File: src/rtl/bank_cmd_scheduler_if.sv
// Request/command bus between the request front end, the scheduler and command_sender.
//   master : front end; drives req_* and observes the scheduler outputs
//   slave  : scheduler; samples req_* and drives ready/command/status outputs
// Signals:
//   req_valid_in/req_ready_out          request handshake
//   req_write_in, req_paddr_in          request kind and physical address
//   req_wdata_in                        512-bit write line
//   cmd_out/cmd_valid_out               DDR4 command (RD 0, WR 1, ACT 2, PRE 3, NOP 7)
//   bg_out/ba_out/row_out/col_out       command target
//   wdata_out                           latched write line
//   done_out/busy_out                   completion pulse / request in flight
interface bank_cmd_scheduler_if #(
  parameter int unsigned BANK_GROUPS     = 4,
  parameter int unsigned BANKS_PER_GROUP = 2,
  parameter int unsigned ROW_BITS        = 8,
  parameter int unsigned COL_BITS        = 4,
  parameter int unsigned PADDR_BITS      = 64
);
  localparam int unsigned BgW = $clog2(BANK_GROUPS);
  localparam int unsigned BaW = $clog2(BANKS_PER_GROUP);

  logic                  req_valid_in;
  logic                  req_ready_out;
  logic                  req_write_in;
  logic [PADDR_BITS-1:0] req_paddr_in;
  logic [511:0]          req_wdata_in;
  logic [2:0]            cmd_out;
  logic                  cmd_valid_out;
  logic [BgW-1:0]        bg_out;
  logic [BaW-1:0]        ba_out;
  logic [ROW_BITS-1:0]   row_out;
  logic [COL_BITS-1:0]   col_out;
  logic [511:0]          wdata_out;
  logic                  done_out;
  logic                  busy_out;

  modport master (
    output req_valid_in, req_write_in, req_paddr_in, req_wdata_in,
    input  req_ready_out, cmd_out, cmd_valid_out, bg_out, ba_out, row_out, col_out,
    input  wdata_out, done_out, busy_out
  );

  modport slave (
    input  req_valid_in, req_write_in, req_paddr_in, req_wdata_in,
    output req_ready_out, cmd_out, cmd_valid_out, bg_out, ba_out, row_out, col_out,
    output wdata_out, done_out, busy_out
  );
endinterface

File: src/rtl/bank_cmd_scheduler.sv
// In-order, single-outstanding DDR4 command sequencer with open-page policy.
// Accepts one request at a time, tracks the open row of every bank and issues
// PRE/ACT/RD/WR with the precharge, activation and CAS/burst gaps enforced.
// Ports:
//   clk_in    clock, all state on posedge
//   rst_N_in  asynchronous active-low reset
//   bus       slave side of bank_cmd_scheduler_if (request in, command/status out)
module bank_cmd_scheduler #(
  parameter int unsigned CAS_LATENCY        = 22,
  parameter int unsigned ACTIVATION_LATENCY = 8,
  parameter int unsigned PRECHARGE_LATENCY  = 5,
  parameter int unsigned BURST_LEN          = 8,
  parameter int unsigned BANK_GROUPS        = 4,
  parameter int unsigned BANKS_PER_GROUP    = 2,
  parameter int unsigned ROW_BITS           = 8,
  parameter int unsigned COL_BITS           = 4,
  parameter int unsigned PADDR_BITS         = 64
) (
  input logic                  clk_in,
  input logic                  rst_N_in,
  bank_cmd_scheduler_if.slave  bus
);
  localparam int unsigned BgW      = $clog2(BANK_GROUPS);
  localparam int unsigned BaW      = $clog2(BANKS_PER_GROUP);
  localparam int unsigned BankW    = BgW + BaW;
  localparam int unsigned NumSlots = 1 << BankW;
  localparam int unsigned AddrHi   = COL_BITS + BankW + ROW_BITS;
  localparam int unsigned CntW     = $clog2(CAS_LATENCY + BURST_LEN) + 1;

  localparam logic [CntW-1:0] PreLoad = CntW'(PRECHARGE_LATENCY - 1);
  localparam logic [CntW-1:0] ActLoad = CntW'(ACTIVATION_LATENCY - 1);
  localparam logic [CntW-1:0] RdLoad  = CntW'(CAS_LATENCY + BURST_LEN - 1);
  localparam logic [CntW-1:0] WrLoad  = CntW'(BURST_LEN - 1);

  localparam logic [2:0] CmdRd  = 3'd0;
  localparam logic [2:0] CmdWr  = 3'd1;
  localparam logic [2:0] CmdAct = 3'd2;
  localparam logic [2:0] CmdPre = 3'd3;
  localparam logic [2:0] CmdNop = 3'b111;

  typedef enum logic [2:0] {StIdle, StDecide, StWaitPre, StWaitAct, StXfer} state_e;

  state_e                            state_q, state_d;
  logic [CntW-1:0]                   cnt_q, cnt_d;
  logic                              write_q;
  logic [BgW-1:0]                    bg_q;
  logic [BaW-1:0]                    ba_q;
  logic [ROW_BITS-1:0]               row_q;
  logic [COL_BITS-1:0]               col_q;
  logic [511:0]                      wdata_q;
  logic [NumSlots-1:0]               open_valid_q;
  logic [NumSlots-1:0][ROW_BITS-1:0] open_row_q;

  logic                              accept, hit, ready, done, cmd_valid;
  logic [2:0]                        cmd;
  logic [BankW-1:0]                  bank_idx;
  logic [CntW-1:0]                   xfer_load;
  logic                              unused_paddr;

  // Upper address bits are beyond the mapped row and carry no meaning here.
  assign unused_paddr = ^bus.req_paddr_in[PADDR_BITS-1:AddrHi];

  assign accept    = bus.req_valid_in & ready;
  assign bank_idx  = {bg_q, ba_q};
  assign hit       = open_valid_q[bank_idx] && (open_row_q[bank_idx] == row_q);
  assign xfer_load = write_q ? WrLoad : RdLoad;

  always_ff @(posedge clk_in or negedge rst_N_in) begin
    if (!rst_N_in) begin
      state_q <= StIdle;
      cnt_q   <= '0;
    end else begin
      state_q <= state_d;
      cnt_q   <= cnt_d;
    end
  end

  // Request fields are held from accept until the next accept.
  always_ff @(posedge clk_in or negedge rst_N_in) begin
    if (!rst_N_in) begin
      write_q <= 1'b0;
      bg_q    <= '0;
      ba_q    <= '0;
      row_q   <= '0;
      col_q   <= '0;
      wdata_q <= '0;
    end else if (accept) begin
      write_q <= bus.req_write_in;
      col_q   <= bus.req_paddr_in[COL_BITS-1:0];
      ba_q    <= bus.req_paddr_in[COL_BITS +: BaW];
      bg_q    <= bus.req_paddr_in[COL_BITS+BaW +: BgW];
      row_q   <= bus.req_paddr_in[COL_BITS+BankW +: ROW_BITS];
      wdata_q <= bus.req_wdata_in;
    end
  end

  // Open-row table follows the commands actually issued.
  always_ff @(posedge clk_in or negedge rst_N_in) begin
    if (!rst_N_in) begin
      open_valid_q <= '0;
      open_row_q   <= '0;
    end else if (cmd_valid && cmd == CmdAct) begin
      open_valid_q[bank_idx] <= 1'b1;
      open_row_q[bank_idx]   <= row_q;
    end else if (cmd_valid && cmd == CmdPre) begin
      open_valid_q[bank_idx] <= 1'b0;
    end
  end

  always_comb begin
    state_d = state_q;
    cnt_d   = cnt_q;
    unique case (state_q)
      StIdle: begin
        if (accept) state_d = StDecide;
      end
      StDecide: begin
        if (hit) begin
          state_d = StXfer;
          cnt_d   = xfer_load;
        end else if (open_valid_q[bank_idx]) begin
          state_d = StWaitPre;
          cnt_d   = PreLoad;
        end else begin
          state_d = StWaitAct;
          cnt_d   = ActLoad;
        end
      end
      StWaitPre: begin
        if (cnt_q == '0) begin
          state_d = StWaitAct;
          cnt_d   = ActLoad;
        end else begin
          cnt_d = cnt_q - CntW'(1);
        end
      end
      StWaitAct: begin
        if (cnt_q == '0) begin
          state_d = StXfer;
          cnt_d   = xfer_load;
        end else begin
          cnt_d = cnt_q - CntW'(1);
        end
      end
      StXfer: begin
        if (cnt_q == '0) begin
          // A request accepted alongside done goes straight to decision.
          state_d = accept ? StDecide : StIdle;
        end else begin
          cnt_d = cnt_q - CntW'(1);
        end
      end
      default: state_d = StIdle;
    endcase
  end

  always_comb begin
    cmd       = CmdNop;
    cmd_valid = 1'b0;
    done      = 1'b0;
    ready     = 1'b0;
    unique case (state_q)
      StIdle: ready = 1'b1;
      StDecide: begin
        cmd_valid = 1'b1;
        if (hit)                         cmd = write_q ? CmdWr : CmdRd;
        else if (open_valid_q[bank_idx]) cmd = CmdPre;
        else                             cmd = CmdAct;
      end
      StWaitPre: begin
        if (cnt_q == '0) begin
          cmd_valid = 1'b1;
          cmd       = CmdAct;
        end
      end
      StWaitAct: begin
        if (cnt_q == '0) begin
          cmd_valid = 1'b1;
          cmd       = write_q ? CmdWr : CmdRd;
        end
      end
      StXfer: begin
        if (cnt_q == '0) begin
          done  = 1'b1;
          ready = 1'b1;
        end
      end
      default: ;
    endcase
  end

  assign bus.req_ready_out = ready;
  assign bus.cmd_out       = cmd;
  assign bus.cmd_valid_out = cmd_valid;
  assign bus.done_out      = done;
  assign bus.busy_out      = (state_q != StIdle) && !done;
  assign bus.bg_out        = bg_q;
  assign bus.ba_out        = ba_q;
  assign bus.row_out       = row_q;
  assign bus.col_out       = col_q;
  assign bus.wdata_out     = wdata_q;
endmodule

File: src/flat_wrapper.sv
// flat-port wrapper written by rule: the top's interface ports become plain ports
module bank_cmd_scheduler_flat 
#(
  parameter int unsigned CAS_LATENCY        = 22,
  parameter int unsigned ACTIVATION_LATENCY = 8,
  parameter int unsigned PRECHARGE_LATENCY  = 5,
  parameter int unsigned BURST_LEN          = 8,
  parameter int unsigned BANK_GROUPS        = 4,
  parameter int unsigned BANKS_PER_GROUP    = 2,
  parameter int unsigned ROW_BITS           = 8,
  parameter int unsigned COL_BITS           = 4,
  parameter int unsigned PADDR_BITS         = 64
)
  (clk_in, rst_N_in, bus_req_valid_in, bus_req_write_in, bus_req_paddr_in, bus_req_wdata_in, bus_req_ready_out, bus_cmd_out, bus_cmd_valid_out, bus_bg_out, bus_ba_out, bus_row_out, bus_col_out, bus_wdata_out, bus_done_out, bus_busy_out);
  bank_cmd_scheduler_if #(.BANK_GROUPS(BANK_GROUPS), .BANKS_PER_GROUP(BANKS_PER_GROUP), .ROW_BITS(ROW_BITS), .COL_BITS(COL_BITS), .PADDR_BITS(PADDR_BITS)) bus_i ();
  input logic clk_in;
  input logic rst_N_in;
  input wire logic [$bits(bus_i.req_valid_in)-1:0] bus_req_valid_in;
  input wire logic [$bits(bus_i.req_write_in)-1:0] bus_req_write_in;
  input wire logic [$bits(bus_i.req_paddr_in)-1:0] bus_req_paddr_in;
  input wire logic [$bits(bus_i.req_wdata_in)-1:0] bus_req_wdata_in;
  output wire logic [$bits(bus_i.req_ready_out)-1:0] bus_req_ready_out;
  output wire logic [$bits(bus_i.cmd_out)-1:0] bus_cmd_out;
  output wire logic [$bits(bus_i.cmd_valid_out)-1:0] bus_cmd_valid_out;
  output wire logic [$bits(bus_i.bg_out)-1:0] bus_bg_out;
  output wire logic [$bits(bus_i.ba_out)-1:0] bus_ba_out;
  output wire logic [$bits(bus_i.row_out)-1:0] bus_row_out;
  output wire logic [$bits(bus_i.col_out)-1:0] bus_col_out;
  output wire logic [$bits(bus_i.wdata_out)-1:0] bus_wdata_out;
  output wire logic [$bits(bus_i.done_out)-1:0] bus_done_out;
  output wire logic [$bits(bus_i.busy_out)-1:0] bus_busy_out;
  assign bus_i.req_valid_in = bus_req_valid_in;
  assign bus_i.req_write_in = bus_req_write_in;
  assign bus_i.req_paddr_in = bus_req_paddr_in;
  assign bus_i.req_wdata_in = bus_req_wdata_in;
  assign bus_req_ready_out = bus_i.req_ready_out;
  assign bus_cmd_out = bus_i.cmd_out;
  assign bus_cmd_valid_out = bus_i.cmd_valid_out;
  assign bus_bg_out = bus_i.bg_out;
  assign bus_ba_out = bus_i.ba_out;
  assign bus_row_out = bus_i.row_out;
  assign bus_col_out = bus_i.col_out;
  assign bus_wdata_out = bus_i.wdata_out;
  assign bus_done_out = bus_i.done_out;
  assign bus_busy_out = bus_i.busy_out;
  bank_cmd_scheduler #(.CAS_LATENCY(CAS_LATENCY), .ACTIVATION_LATENCY(ACTIVATION_LATENCY), .PRECHARGE_LATENCY(PRECHARGE_LATENCY), .BURST_LEN(BURST_LEN), .BANK_GROUPS(BANK_GROUPS), .BANKS_PER_GROUP(BANKS_PER_GROUP), .ROW_BITS(ROW_BITS), .COL_BITS(COL_BITS), .PADDR_BITS(PADDR_BITS)) u_core (.clk_in(clk_in), .rst_N_in(rst_N_in), .bus(bus_i));
endmodule
File: config.mk
export PLATFORM = ihp-sg13g2
export DESIGN_NAME = bank_cmd_scheduler_flat
export DESIGN_NICKNAME = d
export VERILOG_FILES = /design/src/rtl/bank_cmd_scheduler_if.sv /design/src/rtl/bank_cmd_scheduler.sv /design/src/flat_wrapper.sv
export SDC_FILE = /design/constraint.sdc
export NUM_CORES = 1
export LEC_CHECK = 0
export ABC_AREA = 1
export BUFFER_PORTS_ARGS = -buffer_cell sg13g2_buf_2
export CORE_AREA = 18 18 365 368
export CTS_BUF_LIST = sg13g2_buf_4 sg13g2_buf_8
export CTS_CLUSTER_SIZE = 7
export DETAILED_ROUTE_END_ITERATION = 8
export DIE_AREA = 0 0 383 386
export GPL_TIMING_DRIVEN = 0
export PLACE_DENSITY_LB_ADDON = 0.12
export SYNTH_ARGS = -nofsm -noshare
export SYNTH_HDL_FRONTEND = slang
export SYNTH_SLANG_ARGS = --single-unit
File: constraint.sdc
create_clock -name clk_in -period 3.4 [get_ports clk_in]
set_input_delay 0.51 -clock clk_in [delete_from_list [all_inputs] [get_ports clk_in]]
set_output_delay 0.51 -clock clk_in [all_outputs]
set_load 0.1 [all_outputs]
=== Word-level counts from Yosys, hierarchy flattened ===
Cells that the tools add are included.
Widths: inputs -> output; s select.

* Register bits after elaboration: 609
* Bits of input ports: 580
* Output and inout port bits: 534
* Logic and storage cells: 86

* Add/sub/neg operators: 1
* Order comparisons: 2
* Equality and inequality tests: 12
* Mux-type cells: 36
* Bitwise logic cells: 4
* Reduce and logical (&&, ||, !) cells: 14

{| class="wikitable"
|+ Operators by type and width
! cell !! count
|-
| $bwmux 64 || 1
|-
| $mux 8 || 4
|-
| $bmux 8 s3 || 1
|-
| $demux 8 s3 || 1
|-
| $mux 3 || 8
|-
| $mux 6 || 4
|-
| $pmux 6 s4 || 1
|-
| $pmux 3 s5 || 1
|-
| $eq 3x2->1 const B || 4
|-
| $pmux 3 s3 || 1
|-
| $and 8x8->8 || 1
|-
| $eq 8x8->1 || 1
|-
| $mux 1 || 8
|-
| $ne 2x1->1 const B || 4
|-
| $not 8->8 || 1
|-
| $or 8x8->8 || 1
|-
| $logic_not 6->1 || 1
|-
| $sub 6x1->6 const B || 1
|-
| $logic_and 1x1->1 || 5
|-
| $mux 5 || 1
|-
| $lt 3x4->1 const B || 1
|-
| $pmux 1 s2 || 2
|-
| $reduce_and 4->1 || 1
|-
| $reduce_bool 4->1 || 1
|-
| 14 further kinds || 14
|}

=== Depth between registers and ports, before layout ===
Gate-level depths: netlist (run 1).

* Word-level depth: 10
* Depth in mapped cells: 22
* Gate-level depth less buffers: 18

=== Least setup slack after synthesis (run 1) ===
No wires, ideal clock.

* Kind: register to register
* Start point: reg u_core.cnt_q[1]
* End point: reg u_core.wdata_q[100] (netlist: u_core.bus.wdata_out[100])
* Setup time: 126 ps
* Data arrival time: 2677 ps
* Data required time: 3274 ps
* Slack: 597 ps
* Stages on the path, launching flop included: 19
* Path buffers: 3
* Period minus slack after synthesis: 2803 ps
* Cells stage by stage: dfrbpq_1 nor2_1 inv_2 nor2_2 inv_1 nor2_1 inv_1 nor2_2 inv_2 nor2_2 inv_4 nor2b_2 nor2_1 inv_1 nand2_2 buf_4 buf_8 buf_8 mux2_1

* Word-level cells in the longest chain between the ends: 4

{| class="wikitable"
|+ Ends and longest elaborated chain
! element !! line !! RTL
|-
| start, declared || bank_cmd_scheduler.sv:44 || <nowiki>logic [CntW-1:0] cnt_q, cnt_d;</nowiki>
|-
| start signal, assigned || bank_cmd_scheduler.sv:74 || <nowiki>cnt_q <= cnt_d;</nowiki>
|-
| $logic_not 6->1 || bank_cmd_scheduler.sv:183 || <nowiki>if (cnt_q == '0) begin</nowiki>
|-
| $mux 1 || bank_cmd_scheduler.sv:183 ||
|-
| $pmux 1 s2 || bank_cmd_scheduler.sv:162 || <nowiki>unique case (state_q)</nowiki>
|-
| via bus_req_ready_out || flat_wrapper.sv:22 || <nowiki>output wire logic [$bits(bus_i.req_ready_out)-1:0] bus_req_ready_out;</nowiki>
|-
| $and 1x1->1 || bank_cmd_scheduler.sv:63 || <nowiki>assign accept = bus.req_valid_in & ready;</nowiki>
|-
| end signal, assigned || bank_cmd_scheduler.sv:93 || <nowiki>wdata_q <= bus.req_wdata_in;</nowiki>
|-
| end, declared || bank_cmd_scheduler.sv:50 || <nowiki>logic [511:0] wdata_q;</nowiki>
|}

The timed path passes the listed nets, and every way through them passes these cells.
A chain may end at the register's enable or synchronous reset.

=== Worst setup path after layout (run 1) ===
* Start point: reg u_core.bg_q[0] (netlist: u_core.bus.bg_out[0])
* End point: out bus_cmd_out[1]

* Word-level cells in the longest chain between the ends: 6
* Elaborated cells on any way between the ends: 8
* Classes of those cells: eq/ne (1); mux (6); reduce/logical (1)

{| class="wikitable"
|+ Ends and longest elaborated chain
! element !! line !! RTL
|-
| start, declared || bank_cmd_scheduler.sv:46 || <nowiki>logic [BgW-1:0] bg_q;</nowiki>
|-
| start signal, assigned || bank_cmd_scheduler.sv:91 || <nowiki>bg_q <= bus.req_paddr_in[COL_BITS+BaW +: BgW];</nowiki>
|-
| $bmux 8 s3 || bank_cmd_scheduler.sv:65 || <nowiki>assign hit = open_valid_q[bank_idx] && (open_row_q[bank_idx] == row_q);</nowiki>
|-
| $mux 8 (not written as such) || bank_cmd_scheduler.sv:65 ||
|-
| $eq 8x8->1 || bank_cmd_scheduler.sv:65 ||
|-
| $logic_and 1x1->1 * || bank_cmd_scheduler.sv:65 ||
|-
| $mux 3 * || bank_cmd_scheduler.sv:166 || <nowiki>if (hit) cmd = write_q ? CmdWr : CmdRd;</nowiki>
|-
| $pmux 3 s3 * || bank_cmd_scheduler.sv:162 ||
|-
| end, declared || flat_wrapper.sv:23 || <nowiki>output wire logic [$bits(bus_i.cmd_out)-1:0] bus_cmd_out;</nowiki>
|}

Every way passes the cells marked *; elsewhere a longest branch is shown, timed or not. The select of a mux whose other input is x is not followed.

==> reports/qor.csv, run 1 <==
stage;metric;value;unit
synth;Yosys cell types;31;
placed_design;Port Buffers;1064;
global_routing;antenna violations before repair;2;
timing;setup TNS;0;ns
critical_path;critical path required time;2.89;ns
synth;Mean Syn Cell Area;26.3;um2
global_routing;vias in the first global route;21300;
synth;largest cells by area after synthesis;dfrbpq_1 63%, mux2_1 20%, buf_8 4.6%, nand2_2 3.7%, nand4_1 1.5%;
worst_hold_path;Hold/Removal Path Class;input pin to flop;
critical_path;FF-to-FF path depth;25;
synth;top cell type by total area after synthesis;dfrbpq_1;
clock_network;Clock Latency Late Sink;0.41;ns
critical_path;reg2reg start;u_core.bus.bg_out[0];
synth;post-synth design cell area;0.0471;mm2
drt;Avg WL per Cell;48.2;um
clock_network;Max Root-Sink Buffers;3;
finish;share of cells above drive strength 1;47.6;%
critical_path;Crit Path Category;flop to output port;
global_routing;largest net degree at the start of global routing;17;
critical_path;RR Endpoint;u_core.open_row_q[24];
floorplan;row cnt;92;
finish;Layout fillers;6610;
timing;Hold WS;0.284;ns
floorplan;Die Y;386;um
timing;worst clock skew;0.0253;ns
timing;max-fanout violation count;1;
synth;Syn Nets;2372;
drt;routed wl Metal3;72.1;mm
clock_network;H-Tree Depth;4;
timing;Tightest Pin Transition;0.412;ns
drt;post-route ant nets;0;
placed_design;Post-DP HPWL;130;mm
clock_network;Num CTS Buffers;104;
run_status;status;finished with violations;
floorplan;Die X-Extent;383;um
global_routing;Overflow after GRT;0;
critical_path;reg2reg setup slack;0.60;ns
finish;nets;3762;
floorplan;total die area;0.148;mm2
timing;f_max;322;MHz
timing;crit path time final;3.11;ns
synth;flops & latches, synth;609;
floorplan;Tapcells;0;
synth;Synth Instances;1792;
drt;Final Routed Wirelength;154;mm
drt;DR WL Metal4;2.80;mm
synth;Synth top area share;63.4;%
timing;final worst path period share;91.4;%
global_routing;all-layer global routing usage;13.0;%
placed_design;Placed Instances;3071;
clock_network;Worst-path clk slew;0.04;ns
global_routing;global-route wire length before repair;204;mm
drt;DRT Pass-1 Iters;4;
clock_network;CTS root buffer;buf_8;
placed_design;DP Worst Slack;-0.247;ns
timing;RSZ-0062 raised after global routing;false;
drt;violation count after the first detailed-route iteration;1105;
timing;post-layout worst setup margin;0.294;ns
finish;Non-Filler Instances;3190;
timing;Max transition margin;83.6;%
power_and_ir_drop;VDD IR max;13.0;mV
drt;DRC violations left;0;
timing;Fin. Hold Viols;0;
run_status;failing checks;max-fanout violations;
critical_path;critical path launch point type;flop;
critical_path;Setup crit end;bus_cmd_out[1];
timing;setup violators final;0;
power_and_ir_drop;Design Power;0.0409;W
critical_path;Worst EP arrival;2.60;ns
clock_network;CTS tree;done;
critical_path;Worst Path Max Fanout;8;
timing;Final Max Slew Viols;0;
floorplan;core area;0.121;mm2
finish;Area growth, synth to finish;29.9;%
floorplan;I/O pins;1114;
synth;Seq/Total Area, Yosys;63.4;%
synth;Most used DFF post-synth;dfrbpq_1;
floorplan;initial core utilization;39.1;%
clock_network;Sink Count;609;
drt;Vias/cell;6.16;
critical_path;Critical Path Sink Type;output port;
placed_design;GP Congestion;0.662;
critical_path;worst setup path start;u_core.bus.bg_out[0];
flow_run;max-capacitance violation count;0;
power_and_ir_drop;Pwr Density;669;mW/mm2
drt;Metal2 WL;77.8;mm
synth;yosys warns;1;
drt;Vias;19600;
power_and_ir_drop;leakage;4210;nW
synth;most frequent cell after synthesis;dfrbpq_1;
synth;Synth top cells by count;609 x dfrbpq_1, 519 x mux2_1, 160 x nand2_2;
[where the power goes]
group	switching (W)	internal [W]
Sequential	0.00123	0.0146
Combinational	0.0153	0.00544
Clock	0.00192	0.00244
Total	0.0184	0.0225
[worst max-delay path, cell delays in order (launching register included)]
cell	delay (ns)
dfrbpq_2	0.20
buf_16	0.08
buf_8	0.09
nor3_2	0.12
buf_8	0.11
buf_16	0.07
buf_2	0.12
nand2_1	0.06
nand2_1	0.06
nor2_2	0.07
nand2_2	0.05
xnor2_1	0.09
nor2b_1	0.11
nand3_1	0.09
buf_4	0.11
nand2_2	0.03
nand3_1	0.10
buf_8	0.11
buf_8	0.07
buf_4	0.12
buf_8	0.10
buf_4	0.09
buf_8	0.11
[logic make-up (layout without fill, tap and decap cells)]
family,after synthesis,after routing,share of synthesized area (%)
mux,519,519,20.0
flops,609,609,63.4
simple gates,448,448,9.22
compound gates,47,47,0.975
buf+inv,164,1561,6.26
other cells,0,1,0
xor+xnor,5,5,0.154
[how the worst min path moves through the flow]
stage                     startpoint                        end  slack, ns  cells past startpoint
2_1_floorplan        u_core.cnt_q[5]            u_core.cnt_q[5]       0.27                      1
3_3_place_gp   u_core.open_row_q[31]      u_core.open_row_q[31]       0.28                      2
3_5_place_dp         u_core.cnt_q[5]            u_core.cnt_q[5]       0.28                      1
4_1_cts        bus_req_wdata_in[436]  u_core.bus.wdata_out[436]       0.24                      2
5_1_grt          bus_req_paddr_in[4]          u_core.bus.ba_out       0.18                      3
6_report         bus_req_paddr_in[5]       u_core.bus.bg_out[0]       0.28                      3
[through the flow]
| stage | utilization, % | cell area, um2 |
|---|---|---|
| after global placement | 47.1 | 56700 |
| after detailed placement | 48.4 | 58300 |
| after CTS | 50.6 | 61000 |
| after floorplan | - | 47100 |
| final | 50.7 | 61100 |
| after global routing | 50.7 | 61100 |
[state kept, by name (all words and copies together) (netlist names)]
name / count
u_core.bus.wdata_out: 512
u_core.bus.ba_out: 1
u_core.write_q: 1
u_core.bus.bg_out: 2
u_core.open_row_q: 64
u_core.bus.row_out: 8
u_core.open_valid_q: 8
u_core.state_q: 3
u_core.cnt_q: 6
u_core.bus.col_out: 4
[cell type report]
cell class / instances / area, um2 / area share, %
Sequential cell: 609 / 29800 / 48.8
Clock buffer: 113 / 2670 / 4.36
Buffer: 119 / 2660 / 4.36
Multi-Input combinational cell: 1019 / 14300 / 23.4
Timing Repair Buffer: 1284 / 11400 / 18.6
Antenna cell: 1 / 5.44 / 0.00890
Inverter: 45 / 285 / 0.466
[layer usage]
metal	GRT usage (%)	vias up	share of wire [%]
Metal1	-	9495	-
Metal2	29.8	9831	51
Metal3	22.1	293	47
Metal4	0.476	30	1.8
Metal5	0.374	-	0.77
[layout by cell type, fill, tap and decap left out, types with 15 or more instances in the layout]
cell type	instances
buf_2	1069
nand3_1	46
buf_4	31
o21ai_1	15
dfrbpq_1	608
a21oi_1	21
nand2_2	163
inv_1	37
nand2_1	89
buf_1	204
buf_8	208
nor2_2	25
nand4_1	65
nor2_1	36
mux2_1	519
[repair_timing]
item,4_1_cts,5_1_grt
cloned,0,0
setup buffers,3,2
resized for setup,18,19
pin swaps,4,4
setup endpoints to repair,2,2
hold buffers,0,0
Note: power is estimated with default switching activity, not from simulation.
==> run 2, diff against run 1 <==
--- a/config.mk
+++ b/config.mk
@@ -13,7 +13,7 @@
 export DETAILED_ROUTE_END_ITERATION = 8
 export DIE_AREA = 0 0 383 386
 export GPL_TIMING_DRIVEN = 0
-export PLACE_DENSITY_LB_ADDON = 0.12
+export PLACE_DENSITY_LB_ADDON = 0.1
 export SYNTH_ARGS = -nofsm -noshare
 export SYNTH_HDL_FRONTEND = slang
 export SYNTH_SLANG_ARGS = --single-unit
==> run 2 against run 1 <==
Against the previous run:
- the run still ends with max-fanout violations unresolved
- critical path type unchanged
- sequential share of layout area hardly changed
- global-route usage rose by 0.078 points
- critical path depth is 1 higher
==> reports/qor.csv, run 2 (synthesis gave the netlist of run 1 again) <==
stage;metric;value;unit;change
run_status;status;finished with violations;;
run_status;failing checks;max-fanout violations;;
finish;Area growth, synth to finish;29.9;%;about the same
worst_hold_path;Hold/Removal Path Class;flop to flop;;
timing;worst clock skew;0.0154;ns;-0.00994 ns
clock_network;CTS root buffer;buf_8;;
clock_network;CTS tree;done;;
clock_network;Sink Count;609;;unchanged
finish;max reg flops;512;;unchanged
timing;Hold WS;0.287;ns;+0.00272 ns
global_routing;all-layer global routing usage;13.1;%;+0.078 points
power_and_ir_drop;VDD IR max;12.5;mV;-3.7%
critical_path;Critical Path Sink Type;output port;;
clock_network;H-Tree Depth;4;;unchanged
critical_path;critical path required time;2.89;ns;about the same
finish;Layout fillers;6642;;+0.48%
finish;most frequent cells in the layout;1069 x buf_2, 608 x dfrbpq_1, 519 x mux2_1;;
timing;f_max;319;MHz;-1.1%
placed_design;Post-DP HPWL;130;mm;about the same
drt;DRT Pass-1 Iters;4;;unchanged
drt;Vias/cell;6.17;;+0.12%
power_and_ir_drop;leakage;4200;nW;-0.31%
timing;Max transition margin;82.8;%;-0.80 points
placed_design;GP Congestion;0.685;;+3.4%
timing;RSZ-0062 raised after global routing;false;;
drt;post-route ant nets;0;;unchanged
floorplan;initial core utilization;39.1;%;unchanged
floorplan;total die area;0.148;mm2;unchanged
critical_path;Worst Path Max Fanout;8;;unchanged
placed_design;DP Worst Slack;-0.335;ns;-0.0878 ns
timing;max-fanout violation count;1;;unchanged
clock_network;Clock Latency Late Sink;0.40;ns;about the same
critical_path;Worst EP arrival;2.63;ns;+0.03 ns
drt;Vias;19700;;+0.12%
global_routing;largest net degree at the start of global routing;17;;unchanged
drt;Avg WL per Cell;48.4;um;+0.38%
timing;Tightest Pin Transition;0.432;ns;+0.0201 ns
timing;final worst path period share;92.3;%;+0.97 points
drt;Final Routed Wirelength;154;mm;+0.38%
finish;leading cell type in the layout, fill and taps excluded;buf_2;;
flow_run;max-capacitance violation count;0;;unchanged
power_and_ir_drop;Pwr Density;669;mW/mm2;about the same
floorplan;Die X-Extent;383;um;unchanged
timing;Final Max Slew Viols;0;;unchanged
critical_path;reg2reg setup slack;0.60;ns;about the same
drt;violation count after the first detailed-route iteration;1175;;+6.3%
floorplan;Tapcells;0;;unchanged
global_routing;vias in the first global route;21500;;+0.58%
floorplan;Die Y;386;um;unchanged
finish;nets;3762;;unchanged
clock_network;Worst-path clk slew;0.03;ns;about the same
global_routing;antenna violations before repair;3;;+1
timing;setup violators final;0;;unchanged
timing;post-layout worst setup margin;0.261;ns;-0.0330 ns
global_routing;global-route wire length before repair;206;mm;+0.67%
clock_network;Num CTS Buffers;104;;unchanged
clock_network;CTS Hold Buffers Added;0;;unchanged
floorplan;row cnt;92;;unchanged
critical_path;Crit Path Category;flop to output port;;
timing;Fin. Hold Viols;0;;unchanged
clock_network;Max Root-Sink Buffers;3;;unchanged
floorplan;I/O pins;1114;;unchanged
finish;share of cells above drive strength 1;47.8;%;+0.13 points
placed_design;Port Buffers;1064;;unchanged
placed_design;Placed Instances;3068;;-0.098%
drt;DRC violations left;0;;unchanged
global_routing;Overflow after GRT;0;;unchanged
floorplan;core area;0.121;mm2;unchanged
critical_path;critical path launch point type;flop;;
timing;crit path time final;3.14;ns;+0.0330 ns
finish;Non-Filler Instances;3190;;unchanged
==> run 2: cell count changes in the layout (fill, tap and decap cells not counted) <==
cell and change:
nand2_2 +1, buf_4 +1, nor2b_2 +1, nor2_2 +1, nand2_1 -1, nor2b_1 -1
buf_1 -1, nor2_1 -1
==> run 2: power by group <==
part,internal [W],switching (W)
combinational,0.00545,0.0153
sequential,0.0146,0.00121
clock,0.00244,0.00193
==> run 2: layout make-up <==
type,instances,area [um2],share of cell area [%]
antenna,1,5.44,0.00890
buffer,119,2660,4.36
timing repair buffer,1284,11400,18.6
inverter,45,285,0.466
multi-input combinational,1019,14300,23.4
clock buffer,113,2670,4.36
sequential,609,29800,48.8
==> run 2: worst paths after layout <==
path,start,endpoint,cells after the start
min in group asynchronous,rst_N_in,u_core.bus.wdata_out[112],3
max in group asynchronous,rst_N_in,u_core.open_row_q[36],7
hold / removal,u_core.cnt_q[5],u_core.cnt_q[5],1
setup / recovery,u_core.bus.bg_out[0],bus_cmd_out[1],23
setup reg to reg,u_core.bus.bg_out[0],u_core.open_row_q[1],25
hold reg to reg,u_core.cnt_q[5],u_core.cnt_q[5],1
==> run 2: critical path: stages (launching register included) <==
cell and delay, ns:
dfrbpq_2 0.21, buf_16 0.08, buf_8 0.09, nor2_2 0.09
buf_8 0.09, buf_4 0.11, nand3_1 0.16, nand2_2 0.09
nor2_2 0.07, nand2_2 0.05, nand2_2 0.04, nand2_1 0.06
nand2_2 0.06, nor2_2 0.06, nand3_1 0.14, buf_2 0.12
nand2_2 0.03, nand3_1 0.10, buf_8 0.11, buf_8 0.08
buf_8 0.10, buf_8 0.08, buf_4 0.09, buf_8 0.11
==> run 2: per-stage QoR <==
step | setup TNS, ns | instance area, um2 | total power (W) | utilization (%)
finish | 0 | 61200 | 0.0409 | 50.7
global route | 0 | 61200 | 0.0421 | 50.7
CTS | 0 | 61000 | 0.0409 | 50.6
detailed placement | -0.579 | 58300 | 0.0364 | 48.3
global placement | -2797.33 | 56700 | 0.0364 | 47.1
floorplan | 0 | 47100 | 0.0313 | -
==> run 2: what timing repair did <==
item,CTS,global route
gates resized for setup,22,20
setup buffers,4,4
pin swaps,5,8
setup endpoints to repair,2,2
==> run 2: metal layers <==
metal / track usage [%] / routed length, um / up-vias
Metal1: - / - / 9495
Metal3: 22.4 / 73100 / 300
Metal5: 0.502 / 1540 / -
Metal4: 0.744 / 3640 / 40
Metal2: 29.3 / 76200 / 9838
==> run 3, diff against run 2 <==
--- a/config.mk
+++ b/config.mk
@@ -13,7 +13,7 @@
 export DETAILED_ROUTE_END_ITERATION = 8
 export DIE_AREA = 0 0 383 386
 export GPL_TIMING_DRIVEN = 0
-export PLACE_DENSITY_LB_ADDON = 0.1
+export PLACE_DENSITY = 0.76
 export SYNTH_ARGS = -nofsm -noshare
 export SYNTH_HDL_FRONTEND = slang
 export SYNTH_SLANG_ARGS = --single-unit
==> run 3 against run 2 <==
Against the previous run:
- the flow still finishes with violations (max-fanout violations)
- clock power hardly changed
- worst setup slack got worse by 0.068 ns
- largest cell class unchanged
- largest power group unchanged
- combinational power hardly changed
- sequential power is essentially flat
- die area did not move
- critical path depth grew 1
- critical path type unchanged
- first-iteration DRC count grew 11%
- non-clock buffer count is 17 higher
- clock skew is 0.0090 ns higher
- wire length is 5.2% lower
- core utilization up 0.12 points
==> reports/qor.csv, run 3 (synthesis gave the netlist of run 1 again) <==
stage;metric;value;unit;change
run_status;status;finished with violations;;
run_status;failing checks;max-fanout violations;;
finish;Core Util, Final;50.9;%;+0.12 points
drt;violation count after the first detailed-route iteration;1300;;+11%
critical_path;Worst Path Max Fanout;8;;unchanged
timing;Final Max Slew Viols;0;;unchanged
critical_path;Crit Path Category;flop to output port;;
global_routing;global-route wire length before repair;196;mm;-4.9%
critical_path;CP max stage cell;dfrbpq_2;;
power_and_ir_drop;switching part of the total;45.1;%;about the same
global_routing;Overflow after GRT;0;;unchanged
critical_path;Worst EP arrival;2.70;ns;+0.07 ns
floorplan;initial core utilization;39.1;%;unchanged
floorplan;row cnt;92;;unchanged
critical_path;critical path launch point type;flop;;
clock_network;H-Tree Depth;4;;unchanged
flow_run;max-capacitance violation count;0;;unchanged
clock_network;CTS tree;done;;
power_and_ir_drop;Pint;0.0225;W;about the same
drt;DRT Pass-1 Iters;5;;+1
finish;nets;3780;;+0.48%
timing;Fin. Hold Viols;0;;unchanged
finish;Inserted Diodes;0;;-1
floorplan;total die area;0.148;mm2;unchanged
clock_network;Sink Count;609;;unchanged
power_and_ir_drop;Design Power;0.0409;W;about the same
power_and_ir_drop;sequential power share;38.8;%;+0.2 points
global_routing;Top Usage Layer GRT;Metal2;;
worst_hold_path;hold path start;u_core.open_row_q[43];;
placed_design;GP Congestion;0.686;;+0.18%
finish;most frequent cells in the layout;1069 x buf_2, 607 x dfrbpq_1, 519 x mux2_1;;
timing;f_max;312;MHz;-2.1%
global_routing;antenna violations before repair;0;;-3
critical_path;reg2reg start;u_core.bus.bg_out[0];;
clock_network;CTS root buffer;buf_8;;
critical_path;worst setup path start;u_core.bus.bg_out[0];;
floorplan;core area;0.121;mm2;unchanged
timing;worst clock skew;0.0244;ns;+0.00898 ns
global_routing;Metal2 Resource Use GR;29.1;%;-0.21 points
placed_design;Placed Instances;3062;;-0.20%
timing;Tightest Pin Transition;0.379;ns;-0.0535 ns
timing;max-fanout violation count;1;;unchanged
placed_design;Port Buffers;1064;;unchanged
drt;DRC violations left;0;;unchanged
global_routing;largest net degree at the start of global routing;17;;unchanged
power_and_ir_drop;leakage;4240;nW;+1.1%
clock_network;Clock Latency Late Sink;0.39;ns;about the same
critical_path;cells along the critical path;buf_16 > buf_8 > nand2_2 > nor2b_2 > buf_8 > buf_16 > buf_2 > nand2_2 > o21ai_1 > nor2_2 > nand2_2 > nor2b_1 > nor3_2 > nand3_1 > buf_4 > nand2_2 > nand2_2 > a21oi_2 > buf_8 > buf_4 > buf_8 > buf_4 > inv_1 > buf_8;;
floorplan;Die X-Extent;383;um;unchanged
power_and_ir_drop;clock share of power;10.6;%;about the same
drt;Avg WL per Cell;45.7;um;-5.7%
finish;leading cell type in the layout, fill and taps excluded;buf_2;;
floorplan;Tapcells;0;;unchanged
drt;Vias;19900;;+1.2%
global_routing;Metal3 usage;20.5;%;-1.9 points
drt;Vias/cell;6.21;;+0.64%
power_and_ir_drop;Pwr Density;668;mW/mm2;-0.15%
critical_path;Critical Path Sink Type;output port;;
timing;Max transition margin;84.9;%;+2.1 points
placed_design;Post-DP HPWL;124;mm;-5.3%
finish;share of cells above drive strength 1;47.6;%;-0.14 points
critical_path;Critical Path Max Stage Delay;0.20;ns;about the same
timing;setup violators final;0;;unchanged
clock_network;Num CTS Buffers;105;;+0.96%
power_and_ir_drop;combinational share of power;50.6;%;about the same
power_and_ir_drop;Psw;0.0184;W;+0.18%
floorplan;Die Y;386;um;unchanged
timing;final worst path period share;94.3;%;+2.0 points
critical_path;critical path required time;2.89;ns;about the same
global_routing;vias in the first global route;20900;;-2.7%
global_routing;all-layer global routing usage;12.3;%;-0.80 points
power_and_ir_drop;VDD IR max;7.82;mV;-38%
finish;max reg flops;512;;unchanged
finish;Area growth, synth to finish;30.2;%;
worst_hold_path;Hold/Removal Path Class;flop to flop;;
clock_network;Worst-path clk slew;0.03;ns;about the same
drt;Final Routed Wirelength;147;mm;-5.2%
finish;Non-Filler Instances;3209;;+0.60%
global_routing;GRT Metal4 Usage;0.288;%;-0.46 points
drt;post-route ant nets;0;;unchanged
clock_network;Max Root-Sink Buffers;3;;unchanged
floorplan;I/O pins;1114;;unchanged
timing;crit path time final;3.21;ns;+0.0675 ns
==> run 3: cell types whose count changed in the layout (fill, tap and decap cells not counted), moves of 2 or more <==
cell | previous run | this run
inv_1 | 37 | 39
buf_1 | 203 | 222
buf_4 | 32 | 30
nand2_2 | 164 | 167
nand2_1 | 88 | 85
==> run 3: power by group through the flow <==
stage               Clock (W)  Sequential, W  Combinational [W]
global route          0.00460         0.0161             0.0213
floorplan                   0         0.0262            0.00503
CTS                   0.00433         0.0158             0.0206
finish                0.00435         0.0159             0.0207
global placement            0         0.0161             0.0202
detailed placement          0         0.0159             0.0205
==> run 3: per-layer routing <==
metal   vias to the layer above  wire, um
Metal1                     9505         -
Metal5                        -       336
Metal3                      488     67200
Metal4                       16      3950
Metal2                     9908     75000
==> run 3: repair_timing <==
action,CTS,global route
setup endpoints to repair,2,3
pin swaps,1,10
resized for setup,15,28
setup buffers,27,6
hold buffers,0,0
==> run 3: final timing paths <==
path / end / slack [ns] / depth (start not counted)
worst max-delay path: bus_cmd_out[0] / 0.19 / 24
worst min-delay path: u_core.open_row_q[43] / 0.29 / 2
worst max register to register: u_core.cnt_q[1] / 0.22 / 39
worst min register to register: u_core.open_row_q[43] / 0.29 / 2
max in group asynchronous: u_core.bus.wdata_out[276] / 1.17 / 8
min in group asynchronous: u_core.write_q / 0.72 / 3
==> run 3: per-stage QoR <==
| step | hold WS (ns) | instance area (um2) | setup TNS, ns | setup slack (ns) |
|---|---|---|---|---|
| detailed placement | 0.279 | 58200 | -0.275 | -0.165 |
| floorplan | 0.267 | 47100 | 0 | 0.597 |
| CTS | 0.250 | 61200 | 0 | 0.00744 |
| global placement | 0.276 | 56700 | -2797.45 | -5.30 |
| finish | 0.287 | 61300 | 0 | 0.194 |
| global route | 0.185 | 61300 | -0.00736 | -0.00736 |
==> run 3: final cells by class <==
class                      count  area, um2
inverter                      45        283
buffer                       119       2660
sequential                   609      29800
multi-input combinational   1019      14300
clock inverter                 3       23.6
fill                        6386      59200
timing repair buffer        1301      11500
clock buffer                 113       2670
==> run 3: worst max-delay path, delay by kind of cell (launching register included) <==
kind	cells	cell delay, ns
buffers and inverters	12	1.19
and+or+nand+nor	10	0.74
DFF	1	0.20
AOI/OAI and AO/OA	2	0.18
